[config.mk]
export PLATFORM = asap7
export DESIGN_NAME = uart_rx_deframer
export DESIGN_NICKNAME = d
export VERILOG_FILES = /design/src/rtl/uart_rx_deframer.sv
export SDC_FILE = /design/constraint.sdc
export NUM_CORES = 1
export LEC_CHECK = 0
export BUFFER_PORTS_ARGS = -buffer_cell BUFx2_ASAP7_75t_R
export CAP_MARGIN = 5
export CORE_MARGIN = 2.5
export CORE_UTILIZATION = 30
export CORNER = TC
export CTS_CLUSTER_DIAMETER = 25
export CTS_CLUSTER_SIZE = 8
export DETAILED_ROUTE_END_ITERATION = 8
export MAX_ROUTING_LAYER = M5
export PLACE_DENSITY = 0.55
export SKIP_LAST_GASP = 1
export SLEW_MARGIN = 5
export SYNTH_ARGS = -nofsm -noshare
export SYNTH_HDL_FRONTEND = slang
export SYNTH_SLANG_ARGS = --single-unit
export TNS_END_PERCENT = 100
[constraint.sdc]
# times in ps, capacitances in fF
create_clock -name clk -period 470 [get_ports clk]
set_clock_uncertainty 15 [all_clocks]
set_input_delay 0 -clock clk [delete_from_list [all_inputs] [get_ports clk]]
set_output_delay 0 -clock clk [all_outputs]
set_load 1 [all_outputs]
[src/rtl/uart_rx_deframer.sv]
// uart_rx_deframer: oversampled UART receiver with optional even parity, stop-bit check and FIFO write strobe
module uart_rx_deframer #(
  parameter int OVERSAMPLE = 16,
  parameter int DATA_BITS = 8
) (
  input  logic                 clk,
  input  logic                 areset,
  input  logic                 sample_tick,
  input  logic                 p_enbl,
  input  logic                 rxd,
  input  logic                 fifo_full,
  output logic [DATA_BITS-1:0] dout,
  output logic                 write_en,
  output logic                 busy,
  output logic                 parity_err,
  output logic                 frame_err,
  output logic                 overrun
);
  localparam int TW = $clog2(OVERSAMPLE);
  localparam int BW = $clog2(DATA_BITS + 1);
  localparam logic [TW-1:0] HALF = TW'(OVERSAMPLE / 2 - 1);
  localparam logic [TW-1:0] LAST = TW'(OVERSAMPLE - 1);
  typedef enum logic [2:0] {IDLE, START, DATA, PARITY, STOP, WAIT_HIGH} state_t;
  state_t               state;
  logic [TW-1:0]        tick_cnt;
  logic [BW-1:0]        bit_cnt;
  logic [DATA_BITS-1:0] shreg;
  logic                 rx_meta, rx_sync, par_en, perr;
  always_ff @(posedge clk) begin
    if (areset) begin
      rx_meta    <= 1'b1;
      rx_sync    <= 1'b1;
      state      <= IDLE;
      tick_cnt   <= '0;
      bit_cnt    <= '0;
      shreg      <= '0;
      par_en     <= 1'b0;
      perr       <= 1'b0;
      dout       <= '0;
      write_en   <= 1'b0;
      busy       <= 1'b0;
      parity_err <= 1'b0;
      frame_err  <= 1'b0;
      overrun    <= 1'b0;
    end else begin
      rx_meta  <= rxd;
      rx_sync  <= rx_meta;
      write_en <= 1'b0;
      overrun  <= 1'b0;
      if (sample_tick) begin
        tick_cnt <= tick_cnt + TW'(1);
        case (state)
          IDLE: if (!rx_sync) begin
            tick_cnt <= '0;
            par_en   <= p_enbl;
            busy     <= 1'b1;
            state    <= START;
          end
          START: if (tick_cnt == HALF) begin
            tick_cnt <= '0;
            bit_cnt  <= '0;
            busy     <= !rx_sync;
            state    <= rx_sync ? IDLE : DATA;
          end
          DATA: if (tick_cnt == LAST) begin
            tick_cnt <= '0;
            shreg    <= {rx_sync, shreg[DATA_BITS-1:1]};
            bit_cnt  <= bit_cnt + BW'(1);
            if (bit_cnt == BW'(DATA_BITS - 1)) state <= par_en ? PARITY : STOP;
          end
          PARITY: if (tick_cnt == LAST) begin
            tick_cnt <= '0;
            perr     <= ^shreg ^ rx_sync;
            state    <= STOP;
          end
          STOP: if (tick_cnt == LAST) begin
            tick_cnt   <= '0;
            dout       <= shreg;
            parity_err <= par_en & perr;
            frame_err  <= !rx_sync;
            write_en   <= !fifo_full;
            overrun    <= fifo_full;
            busy       <= !rx_sync;
            state      <= rx_sync ? IDLE : WAIT_HIGH;
          end
          WAIT_HIGH: if (rx_sync) begin
            busy  <= 1'b0;
            state <= IDLE;
          end
          default: state <= IDLE;
        endcase
      end
    end
  end
endmodule

# [After elaboration in Yosys (flattened, before gate mapping)]
# Cells that the tools add are included.
[totals] latch_bits=0 n_memories=0 out_inout_bits=13 ff_bits=36 wordCells=75 romBits=0 ramBits=0
[classes] muxes=23 eq_ne=15 n_mul=0 n_lt_le_gt_ge=0 reduce_logical=15 n_addsub=2 n_div=0 n_bitwise=6 n_shift=0
[op_table] operator="$mux 3" count=9
[op_table] operator="$mux 4" count=5
[op_table] operator="$pmux 3 s6" count=1
[op_table] operator="$ne 2x2->1 const B" count=7
[op_table] operator="$pmux 4 s3" count=1
[op_table] operator="$reduce_and 3->1" count=4
[op_table] operator="$add 4x1->4 const B" count=2
[op_table] operator="$eq 4x3->1 const B" count=2
[op_table] operator="$pmux 4 s2" count=1
[op_table] operator="$reduce_and 8->1" count=1
[op_table] operator="$reduce_xor 8->1" count=1
[op_table] operator="$eq 3x2->1 const B" count=2
[op_table] operator="$eq 3x3->1 const B" count=2
[op_table] operator="$reduce_and 6->1" count=1
[op_table] operator="$eq 4x4->1 const B" count=1
[op_table] operator="$mux 1" count=4
[op_table] operator="$not 1->1" count=4
[op_table] operator="$pmux 1 s4" count=1
[op_table] operator="$reduce_and 4->1" count=1
[op_table] operator="$reduce_bool 4->1" count=1
[op_table] operator="$reduce_or 4->1" count=1
[op_table] operator="$eq 3x1->1 const B" count=1
[op_table] operator="$logic_not 3->1" count=1
[op_table] operator="$reduce_or 3->1" count=1
[op_table] operator="5 further kinds" count=6

# [Logic depth before layout (Yosys ltp)]
# Gate-level depths: netlist (run 1).
[depth] depth_word=4 mapped_depth=8 mapped_depth_nobuf=5

# [Least setup slack after synthesis (run 1)]
# No wires, ideal clock.
[synth_timing] path_kind="register to register" start="register tick_cnt[0]" end="register shreg[7]" arrival_time_ps=265.5 n_path_buf=2 setup_time_ps=20.1 required_ps=434.9 stages_incl_launch_ff=8 path_slack_ps=169.3 path_cell_list="DFFHQNx1 > OR4x1 > OR3x1 > OR2x2 > BUFx3 > BUFx3 > NAND2x1 > OA211x2"
[synth_between] elab_chain_len=2
[synth_rtl] item="start, declared" line="25" source="logic [TW-1:0] tick_cnt;"
[synth_rtl] item="start signal, assigned" line="51" source="tick_cnt <= tick_cnt + TW'(1);"
[synth_rtl] item="$eq 4x4->1" line="65" source="DATA: if (tick_cnt == LAST) begin"
[synth_rtl] item="$reduce_and 3->1 (no line)"
[synth_rtl] item="end signal, assigned" line="67" source="shreg <= {rx_sync, shreg[DATA_BITS-1:1]};"
[synth_rtl] item="end, declared" line="27" source="logic [DATA_BITS-1:0] shreg;"
# No other way between the ends.
# A chain may end at the register's enable or synchronous reset.

# [Final worst setup path (run 1)]
[layout_timing] start="register state[1]" end="register write_en"
[layout_between] elab_chain_len=3
[layout_rtl] item="start, declared" line="24" source="state_t state;"
[layout_rtl] item="start signal, assigned" line="63" source="state <= rx_sync ? IDLE : DATA;"
[layout_rtl] item="start signal, assigned" line="69" source="if (bit_cnt == BW'(DATA_BITS - 1)) state <= par_en ? PARITY : STOP;"
[layout_rtl] item="start signal, assigned" line="84" source="state <= rx_sync ? IDLE : WAIT_HIGH;"
[layout_rtl] item="$eq 3x3->1" line="52" source="case (state)"
[layout_rtl] item="$not 1->1 (no line)"
[layout_rtl] item="$reduce_or 4->1 (no line)"
[layout_rtl] item="end signal, assigned" line="81" source="write_en <= !fifo_full;"
[layout_rtl] item="end, declared" line="13" source="output logic write_en,"
# No other way between the ends.

==> results of run 1 <==
-- per-stage QoR --
step / area [sq um] / power [mW] / hold slack, ps
after floorplan: 26.6 / 0.126 / -13.1
after global placement: 28.8 / 0.129 / 5.61
after detailed placement: 28.8 / 0.129 / 5.51
after CTS: 31.3 / 0.203 / 0.0722
after global routing: 31.3 / 0.207 / 1.64
final: 31.3 / 0.202 / 2.22
-- critical path: stages (launching register included) --
cell and delay, ps:
DFFHQNx1 95, INVx1 43, OR5x2 89, OR3x1 37, BUFx2 19, INVx1 7, BUFx2 16
-- synthesized netlist by cell type --
master / instances
NOR3x1: 2
OR5x1: 2
OR3x1: 10
DFFHQNx1: 36
OA21x2: 3
AO21x1: 7
AO32x1: 1
OA211x2: 22
BUFx2: 8
OR2x2: 7
AND3x1: 8
NOR2x1: 6
MAJx2: 1
AND5x1: 1
INVx4: 1
INVx1: 32
AOI22x1: 1
OR4x1: 8
NAND2x1: 27
BUFx3: 2
XOR2x2: 1
XNOR2x2: 8
BUFx6f: 2
AND2x2: 1
OAI21x1: 5
AO22x1: 1
OR5x2: 1
AOI21x1: 6
-- layer usage --
layer	vias up	share of wire	wire [microns]	GRT usage
M1	769	-	-	-
M2	982	0.40	199	0.0621
M3	77	0.48	236	0.0541
M4	16	0.091	45	0.0162
M5	0	0.028	14	0.00899
M6	0	0	0	-
M7	-	0	0	-
-- logic make-up (layout without fill, tap and decap cells) --
family / after synthesis / in the layout / synth area share
AND/OR/NAND/NOR: 73 / 73 / 0.255
AO/OA/AOI/OAI: 46 / 46 / 0.194
buffers and inverters: 45 / 78 / 0.0956
flip-flops: 36 / 36 / 0.395
XOR/XNOR: 9 / 9 / 0.0544
adder cells (fa/ha/maj): 1 / 1 / 0.00494
-- sequential cells by signal, summed over array words and instances, names as in the netlist --
signal	flops
rx_sync	1
frame_err	1
bit_cnt	4
shreg	8
state	3
parity_err	1
par_en	1
perr	1
write_en	1
rx_meta	1
tick_cnt	4
overrun	1
busy	1
dout	8
-- final timing paths --
| check | startpoint | to | slack, ps |
|---|---|---|---|
| hold reg to reg | rx_meta$_SDFF_PP1_ | rx_sync$_SDFF_PP1_ | 30 |
| setup / recovery | state[1]$_SDFFE_PP0P_ | write_en$_SDFF_PP0_ | 140 |
| hold / removal | sample_tick | tick_cnt[3]$_SDFFE_PP0P_ | 2 |
| setup reg to reg | state[1]$_SDFFE_PP0P_ | write_en$_SDFF_PP0_ | 140 |
-- power by group through the flow --
stage	Clock (mW)	Sequential (mW)	Combinational [mW]
after CTS	0.0764	0.0987	0.0278
after floorplan	0	0.0996	0.0267
final	0.0753	0.0988	0.0279
after global routing	0.0790	0.0990	0.0292
after detailed placement	0	0.103	0.0256
after global placement	0	0.103	0.0258
-- placed cells by master (no fill, tap or decap), drive strengths merged --
| cell | netlist | layout |
|---|---|---|
| XNOR2 | 8 | 8 |
| AND2 | 1 | 1 |
| DFFHQN | 36 | 36 |
| OR5 | 3 | 3 |
| XOR2 | 1 | 1 |
| NOR2 | 6 | 6 |
| AOI21 | 6 | 6 |
| AND3 | 8 | 8 |
| AO21 | 7 | 7 |
| OR2 | 7 | 7 |
| BUF | 12 | 44 |
| AND5 | 1 | 1 |
| AO22 | 1 | 1 |
| OA211 | 22 | 22 |
| INV | 33 | 34 |
| MAJ | 1 | 1 |
| AO32 | 1 | 1 |
| NAND2 | 27 | 27 |
| OAI21 | 5 | 5 |
| OA21 | 3 | 3 |
| NOR3 | 2 | 2 |
| OR3 | 10 | 10 |
| OR4 | 8 | 8 |
| AOI22 | 1 | 1 |
-- layout make-up --
class                      count  area [sq um]
tap                           68          1.98
clock inverter                 1        0.0729
timing repair buffer          37          2.70
sequential                    36          10.5
fill                         428          54.5
clock buffer                   7          1.01
multi-input combinational    129          13.5
inverter                      33          1.49
==> metrics.txt, run 1 <==
worst rel slew slack=0.501; number of buffers created by CTS=5; nets=248; worst hold path type=input port to register; grt ovf=0; # diodes=0; Initial Utilization=0.310; Iteration-0 DRC Markers=47; vias in the first global route=1681; Req. time, crit path=502 ps; switching power=0.0540 mW; leakage=29.3 nW; status=finished, final reports clean; CTS resizes=0; routed vias=1844; final RePlAce weighted congestion=0.584; sequential cell area fraction in the yosys report=0.395; Hold Vio Cnt, Final=0; synthesized flop and latch total=36; Peak Freq=3.03 GHz; Final ANT Viol Nets=0; Setup CP Type=register to register; power share of the combinational group=0.138; total wire length=496 microns; first-pass iteration count of the detailed router=4; Post-CTS Setup Bufs=0; Crit Path Max Fanout=13; Reg power frac=0.489; IO buf count=18; setup TNS=0 ps; Reg clk slew, reported paths=36 ps; Hold Path Stages=5; Max clock buf depth=2; Netlist Area Pre-Place=26.6 sq um; crit path capture type=register; count of pins over their slew limit=0; dpl cells=284; area of the die=208 sq um; Synth cell types=28; worst-case reg-to-reg path depth=6; slew of the pin with the lowest slew margin=160 ps; std cell rows=34; Int Power=0.148 mW; H-tree depth=2; startpoint types=register; Power Dens Cells=6460 mW/mm^2; cell taking the most area after synthesis=DFFHQNx1; Clock Latency Late Sink=55 ps; Setup WS pre-CTS=154 ps; core area=85.8 sq um; # IOs=19; final setup fails=0; Synth top area share=0.395; fin cells=311; root buffer cell=BUFx2; clk sinks=36; RSZ-0062 raised after global routing=false; die span in x=14.4 microns; gr usage total=0.0377; largest net degree at the start of global routing=27; Synth Area per Inst=0.126 sq um; Final Core Density=0.365; Peak VDD IR=0.00123 V; layout cell share with drive strength beyond 1=0.370; CP arrival=362 ps; # hold bufs at CTS=19; first-pass GRT wire length=798 microns; Synth Instances=210; Net Sw Frac=0.267; Final Worst Setup Slack=140 ps; Die Height=14.4 microns; min cycle time layout=330 ps; TritonCTS clock tree=done; DR WL/cell=1.59 microns; top post-synthesis cells by area=DFFHQNx1 (40%), OA211x2 (9.7%), NAND2x1 (8.9%); Detailed Place HPWL=337 microns; clock network power share=0.373; Syn Nets=216; routed vias/inst=5.93; Synth Warn #=1; area grow syn2layout=17.7%; Final period util=0.703; Max Cap Violations=0; remaining routing DRC violations=0
Power figures use the tool's default switching activity.
==> inputs of run 2 (changes only) <==
==> constraint.sdc (replaced) <==
# times in ps, capacitances in fF
create_clock -name clk -period 330 [get_ports clk]
set_clock_uncertainty 15 [all_clocks]
set_input_delay 0 -clock clk [delete_from_list [all_inputs] [get_ports clk]]
set_output_delay 0 -clock clk [all_outputs]
set_load 1 [all_outputs]
==> metrics.txt, run 2 (synthesis gave the netlist of run 1 again) <==
clock network power share=0.311 (was 0.373); CP max stage cell=DFFHQNx2 (was DFFHQNx1); area of the die=208 sq um (unchanged); power share of the combinational group=0.168 (was 0.138); Max clock buf depth=2 (unchanged); Max Cap Violations=0 (unchanged); Clock Latency Late Sink=54 ps (was 55 ps); Req. time, crit path=359 ps (was 502 ps); H-tree depth=2 (unchanged); final setup fails=0 (unchanged); slew of the pin with the lowest slew margin=78.7 ps (was 160 ps); cell repeated most along the worst path=BUFx2; setup TNS=0 ps (unchanged); worst rel slew slack=0.754 (was 0.501); Final period util=0.951 (was 0.703); crit path capture type=register (unchanged); Hold Vio Cnt, Final=0 (unchanged); dpl cells=291 (was 284); TritonCTS clock tree=done (unchanged); Final Worst Setup Slack=16.0 ps (was 140 ps); std cell rows=34 (unchanged); M4 global-route usage=0.0141 (was 0.0162); worst path cell trace=OR4x1 > OR5x2 > OR3x1 > BUFx2 > INVx1 > BUFx2 (was INVx1 > OR5x2 > OR3x1 > BUFx2 > INVx1 > BUFx2); number of buffers created by CTS=5 (unchanged); clk sinks=36 (unchanged); Net Sw Frac=0.287 (was 0.267); Final Core Density=0.368 (was 0.365); M4 Routed Length=48 microns (was 45 microns); # IOs=19 (unchanged); RSZ-0062 raised after global routing=false (unchanged); Iteration-0 DRC Markers=56 (was 47); min cycle time layout=314 ps (was 330 ps); die span in x=14.4 microns (unchanged); nets=254 (was 248); vias in the first global route=1740 (was 1681); Reg power frac=0.521 (was 0.489); leakage=30.0 nW (was 29.3 nW); routed vias=1849 (was 1844); area grow syn2layout=18.8% (was 17.7%); total wire length=502 microns (was 496 microns); Overall Power=0.266 mW (was 0.202 mW); Sequential Area=10.5 sq um (about the same); Peak Freq=3.19 GHz (was 3.03 GHz); M3 Use GR=0.0555 (was 0.0541); CP max stage delay=79 ps (was 95 ps); switching power=0.0763 mW (was 0.0540 mW); busiest grt layer=M2 (unchanged); Initial Utilization=0.310 (unchanged); CP arrival=343 ps (was 362 ps); Peak VDD IR=0.00216 V (was 0.00123 V); fin cells=317 (was 311); IO buf count=18 (unchanged); commonest non-fill, non-tap cell in the layout=BUFx2 (unchanged); startpoint types=register (unchanged); final RePlAce weighted congestion=0.588 (was 0.584); Int Power=0.189 mW (was 0.148 mW); Reg2Reg Setup Slack=16 ps (was 140 ps); top flop regs=dout: 8 flops, shreg: 8 flops (unchanged); Filler cells=444 (was 428); core area=85.8 sq um (unchanged); largest net degree at the start of global routing=26 (was 27); count of pins over their slew limit=0 (unchanged); grt ovf=0 (unchanged); status=finished, final reports clean (unchanged); Setup CP Type=register to register (unchanged); Die Height=14.4 microns (unchanged); worst hold path type=input port to register (unchanged); Detailed Place HPWL=355 microns (was 337 microns); first-pass GRT wire length=816 microns (was 798 microns); M3 wire length=232 microns (was 236 microns); M2 usage=0.0648 (was 0.0621); # diodes=0 (unchanged); Final ANT Viol Nets=0 (unchanged); wl on M2=203 microns (was 199 microns); Crit Path Max Fanout=13 (unchanged); Setup WS pre-CTS=35.4 ps (was 154 ps); DR WL/cell=1.58 microns (was 1.59 microns); remaining routing DRC violations=0 (unchanged); Reg clk slew, reported paths=35 ps (was 36 ps); commonest non-fill, non-tap cells in the layout=BUFx2 (41), DFFHQNx1 (35), INVx1 (32), NAND2x1 (27), OA211x2 (22) (was BUFx2 (42), DFFHQNx1 (36), INVx1 (32), NAND2x1 (27), OA211x2 (22)); area used by multi-input combinational logic=13.5 sq um (unchanged); Power Dens Cells=8420 mW/mm^2 (was 6460 mW/mm^2); gr usage total=0.0393 (was 0.0377); layout cell share with drive strength beyond 1=0.390 (was 0.370); routed vias/inst=5.83 (was 5.93); first-pass iteration count of the detailed router=2 (was 4); root buffer cell=BUFx2 (unchanged)
==> run 2: cell types whose count changed in the layout (fill, tap and decap cells not counted) <==
cell / delta
BUFx2: -1
DFFHQNx1: -1
DFFHQNx2: +1
INVx6: +1
BUFx4f: +1
BUFx3: +7
BUFx24: -1
INVx3: -1
==> run 2: area by class of cell <==
class / instances / share of cell area
inverters: 33 / 0.0472
multi-input cells: 129 / 0.429
flip-flops and latches: 36 / 0.333
clock buffers: 7 / 0.0217
repair buffers: 43 / 0.103
clock inverters: 1 / 0.00370
well taps: 68 / 0.0629
==> run 2: worst max-delay path, delay by kind of cell, from the launching register on <==
kind	cells	cell delay [ps]
flip-flops	1	79
AND/OR/NAND/NOR	3	165
buffers and inverters	3	44
==> run 2: what timing repair did <==
action | CTS | global route
resized for setup | 0 | 1
endpoints found under the hold margin | 13 | 0
setup endpoints to repair | 0 | 1
setup buffers | 0 | 0
hold buffers | 18 | 0
==> run 2: per-layer routing <==
metal,share of wire,vias to the layer above
M6,0,0
M7,0,-
M3,0.46,87
M4,0.096,20
M2,0.40,961
M1,-,781
M5,0.034,0
==> run 2: per-stage QoR <==
| stage | hold slack [ps] | area (sq um) |
|---|---|---|
| global placement | 6.98 | 29.4 |
| CTS | 0.595 | 31.5 |
| floorplan | -13.1 | 26.6 |
| finish | 2.46 | 31.5 |
| detailed placement | 6.62 | 29.4 |
| global route | 1.48 | 31.5 |
==> run 2: worst paths after layout <==
check,startpoint,to,depth (start not counted)
worst min register to register,rx_meta$_SDFF_PP1_,rx_sync$_SDFF_PP1_,1
worst min-delay path,sample_tick,tick_cnt[3]$_SDFFE_PP0P_,5
worst max-delay path,tick_cnt[0]$_SDFFE_PP0P_,write_en$_SDFF_PP0_,6
worst max register to register,tick_cnt[0]$_SDFFE_PP0P_,write_en$_SDFF_PP0_,6
==> run 2: power groups by stage <==
stage / Combinational [mW] / Clock (mW) / Sequential [mW]
after CTS: 0.0447 / 0.0847 / 0.138
final: 0.0445 / 0.0827 / 0.138
after global routing: 0.0473 / 0.0880 / 0.139
after global placement: 0.0421 / 0 / 0.144
after floorplan: 0.0381 / 0 / 0.142
after detailed placement: 0.0417 / 0 / 0.144
==> inputs of run 3 (changes only) <==
--- a/config.mk
+++ b/config.mk
@@ -8,13 +8,13 @@
 export BUFFER_PORTS_ARGS = -buffer_cell BUFx2_ASAP7_75t_R
 export CAP_MARGIN = 5
 export CORE_MARGIN = 2.5
-export CORE_UTILIZATION = 30
+export CORE_UTILIZATION = 40
 export CORNER = TC
 export CTS_CLUSTER_DIAMETER = 25
 export CTS_CLUSTER_SIZE = 8
 export DETAILED_ROUTE_END_ITERATION = 8
 export MAX_ROUTING_LAYER = M5
-export PLACE_DENSITY = 0.55
+export PLACE_DENSITY = 0.66
 export SKIP_LAST_GASP = 1
 export SLEW_MARGIN = 5
 export SYNTH_ARGS = -nofsm -noshare
==> metrics.txt, run 3 (synthesis gave the netlist of run 1 again) <==
area of the die=173 sq um (was 208 sq um); min cycle time layout=303 ps (was 314 ps); crit path capture type=register (unchanged); Peak Freq=3.30 GHz (was 3.19 GHz); clk sinks=36 (unchanged); Max clock buf depth=2 (unchanged); Max Cap Violations=0 (unchanged); first-pass GRT wire length=788 microns (was 816 microns); routed vias=1845 (was 1849); count of pins over their slew limit=0 (unchanged); Clock Latency Late Sink=52 ps (was 54 ps); TritonCTS clock tree=done (unchanged); gr usage total=0.0442 (was 0.0393); std cell rows=29 (was 34); leakage=30.7 nW (was 30.0 nW); remaining routing DRC violations=0 (unchanged); Setup CP Type=register to register (unchanged); total wire length=471 microns (was 502 microns); root buffer cell=BUFx2 (unchanged); number of buffers created by CTS=5 (unchanged); layout cell share with drive strength beyond 1=0.394 (was 0.390); slew of the pin with the lowest slew margin=83.8 ps (was 78.7 ps); Peak VDD IR=0.00186 V (was 0.00216 V); CP max stage delay=80 ps (was 79 ps); M2 usage=0.0750 (was 0.0648); M4 global-route usage=0.0180 (was 0.0141); CP max stage cell=DFFHQNx2 (unchanged); busiest grt layer=M2 (unchanged); final setup fails=0 (unchanged); commonest non-fill, non-tap cells in the layout=BUFx2 (42), DFFHQNx1 (35), INVx1 (32), NAND2x1 (27), OA211x2 (22) (was BUFx2 (41), DFFHQNx1 (35), INVx1 (32), NAND2x1 (27), OA211x2 (22)); die span in x=13.1 microns (was 14.4 microns); DR WL/cell=1.52 microns (was 1.58 microns); worst hold path type=input port to register (unchanged); core area=63.4 sq um (was 85.8 sq um); largest net degree at the start of global routing=26 (unchanged); RSZ-0062 raised after global routing=false (unchanged); Worst Path Buf+Inv=1 (was 3); startpoint types=register (unchanged); Iteration-0 DRC Markers=76 (was 56); routed vias/inst=5.97 (was 5.83); setup TNS=0 ps (unchanged); top flop regs=dout: 8 flops, shreg: 8 flops (unchanged); first-pass iteration count of the detailed router=4 (was 2); CP arrival=330 ps (was 343 ps); Req. time, crit path=357 ps (was 359 ps); Detailed Place HPWL=337 microns (was 355 microns); M3 Use GR=0.0619 (was 0.0555); switching power=0.0735 mW (was 0.0763 mW); IO buf count=18 (unchanged); Setup WS pre-CTS=31.1 ps (was 35.4 ps); power share of the combinational group=0.157 (was 0.168); Hold Vio Cnt, Final=0 (unchanged); Reg clk slew, reported paths=34 ps (was 35 ps); area grow syn2layout=19.1% (was 18.8%); H-tree depth=2 (unchanged); Crit Path Max Fanout=10 (was 13); Final ANT Viol Nets=0 (unchanged); Power Dens Cells=8890 mW/mm^2 (was 8420 mW/mm^2); status=finished, final reports clean (unchanged); grt ovf=0 (unchanged); nets=256 (was 254); Final Core Density=0.498 (was 0.368); Net Sw Frac=0.262 (was 0.287); # diodes=0 (unchanged); Int Power=0.208 mW (was 0.189 mW); Final Worst Setup Slack=26.8 ps (was 16.0 ps); commonest non-fill, non-tap cell in the layout=BUFx2 (unchanged); final RePlAce weighted congestion=0.584 (was 0.588); Reg power frac=0.495 (was 0.521); worst rel slew slack=0.738 (was 0.754); CP top delay family=simple AND/OR/NAND/NOR gates (unchanged); Final period util=0.919 (was 0.951); Initial Utilization=0.419 (was 0.310); clock network power share=0.348 (was 0.311); Die Height=13.1 microns (was 14.4 microns); # IOs=19 (unchanged); worst path cell trace=OR4x1 > OR5x2 > BUFx3 > NAND2x1 > OA211x2 (was OR4x1 > OR5x2 > OR3x1 > BUFx2 > INVx1 > BUFx2); Overall Power=0.281 mW (was 0.266 mW); vias in the first global route=1722 (was 1740)
## run 3: cell types whose count changed in the layout (fill, tap and decap cells not counted), sizes merged
cell / change
BUF: +3
INV: -1
## run 3: worst paths after layout
| kind | start | end | slack [ps] | depth (start not counted) |
|---|---|---|---|---|
| min | areset | state[0]$_SDFFE_PP0P_ | 3 | 6 |
| max reg2reg | tick_cnt[0]$_SDFFE_PP0P_ | dout[3]$_SDFFE_PP0P_ | 27 | 5 |
| max | tick_cnt[0]$_SDFFE_PP0P_ | dout[3]$_SDFFE_PP0P_ | 27 | 5 |
| min reg2reg | rx_meta$_SDFF_PP1_ | rx_sync$_SDFF_PP1_ | 30 | 1 |
## run 3: timing repair
action / in CTS / in global routing
hold endpoints to repair: 13 / 0
endpoints found under the setup margin: 0 / 1
setup buffers: 0 / 1
gates resized for setup: 0 / 1
hold buffers: 18 / 0
## run 3: area by class of cell
type | count | area (sq um)
Multi-Input combinational cell | 129 | 13.5
Inverter | 33 | 1.49
Sequential cell | 36 | 10.5
Clock buffer | 8 | 0.991
Fill cell | 345 | 31.8
Timing Repair Buffer | 45 | 3.41
Tap cell | 58 | 1.69
## run 3: worst reg2reg max path, stage by stage, from the launching register on
cell,delay (ps)
DFFHQNx2,80
OR4x1,54
OR5x2,67
BUFx3,33
NAND2x1,17
OA211x2,27
## run 3: stage by stage
stage,instances,area (sq um),hold slack (ps)
detailed placement,282,29.2,6.00
finish,309,31.6,2.52
global route,309,31.6,3.96
CTS,308,31.5,1.67
global placement,282,29.2,5.83
floorplan,210,26.6,-13.1
## run 3: per-layer routing
layer	wire length, microns	vias to the layer above
M1	-	785
M2	190	945
M3	218	99
M4	48	16
M5	14	0
M6	0	0
M7	0	-
## run 3: power by group through the flow
stage               logic (mW)  clock network, mW  registers, mW
CTS                     0.0440             0.0996          0.139
global route            0.0463              0.104          0.139
finish                  0.0440             0.0979          0.139
detailed placement      0.0410                  0          0.145
global placement        0.0410                  0          0.145
floorplan               0.0381                  0          0.142
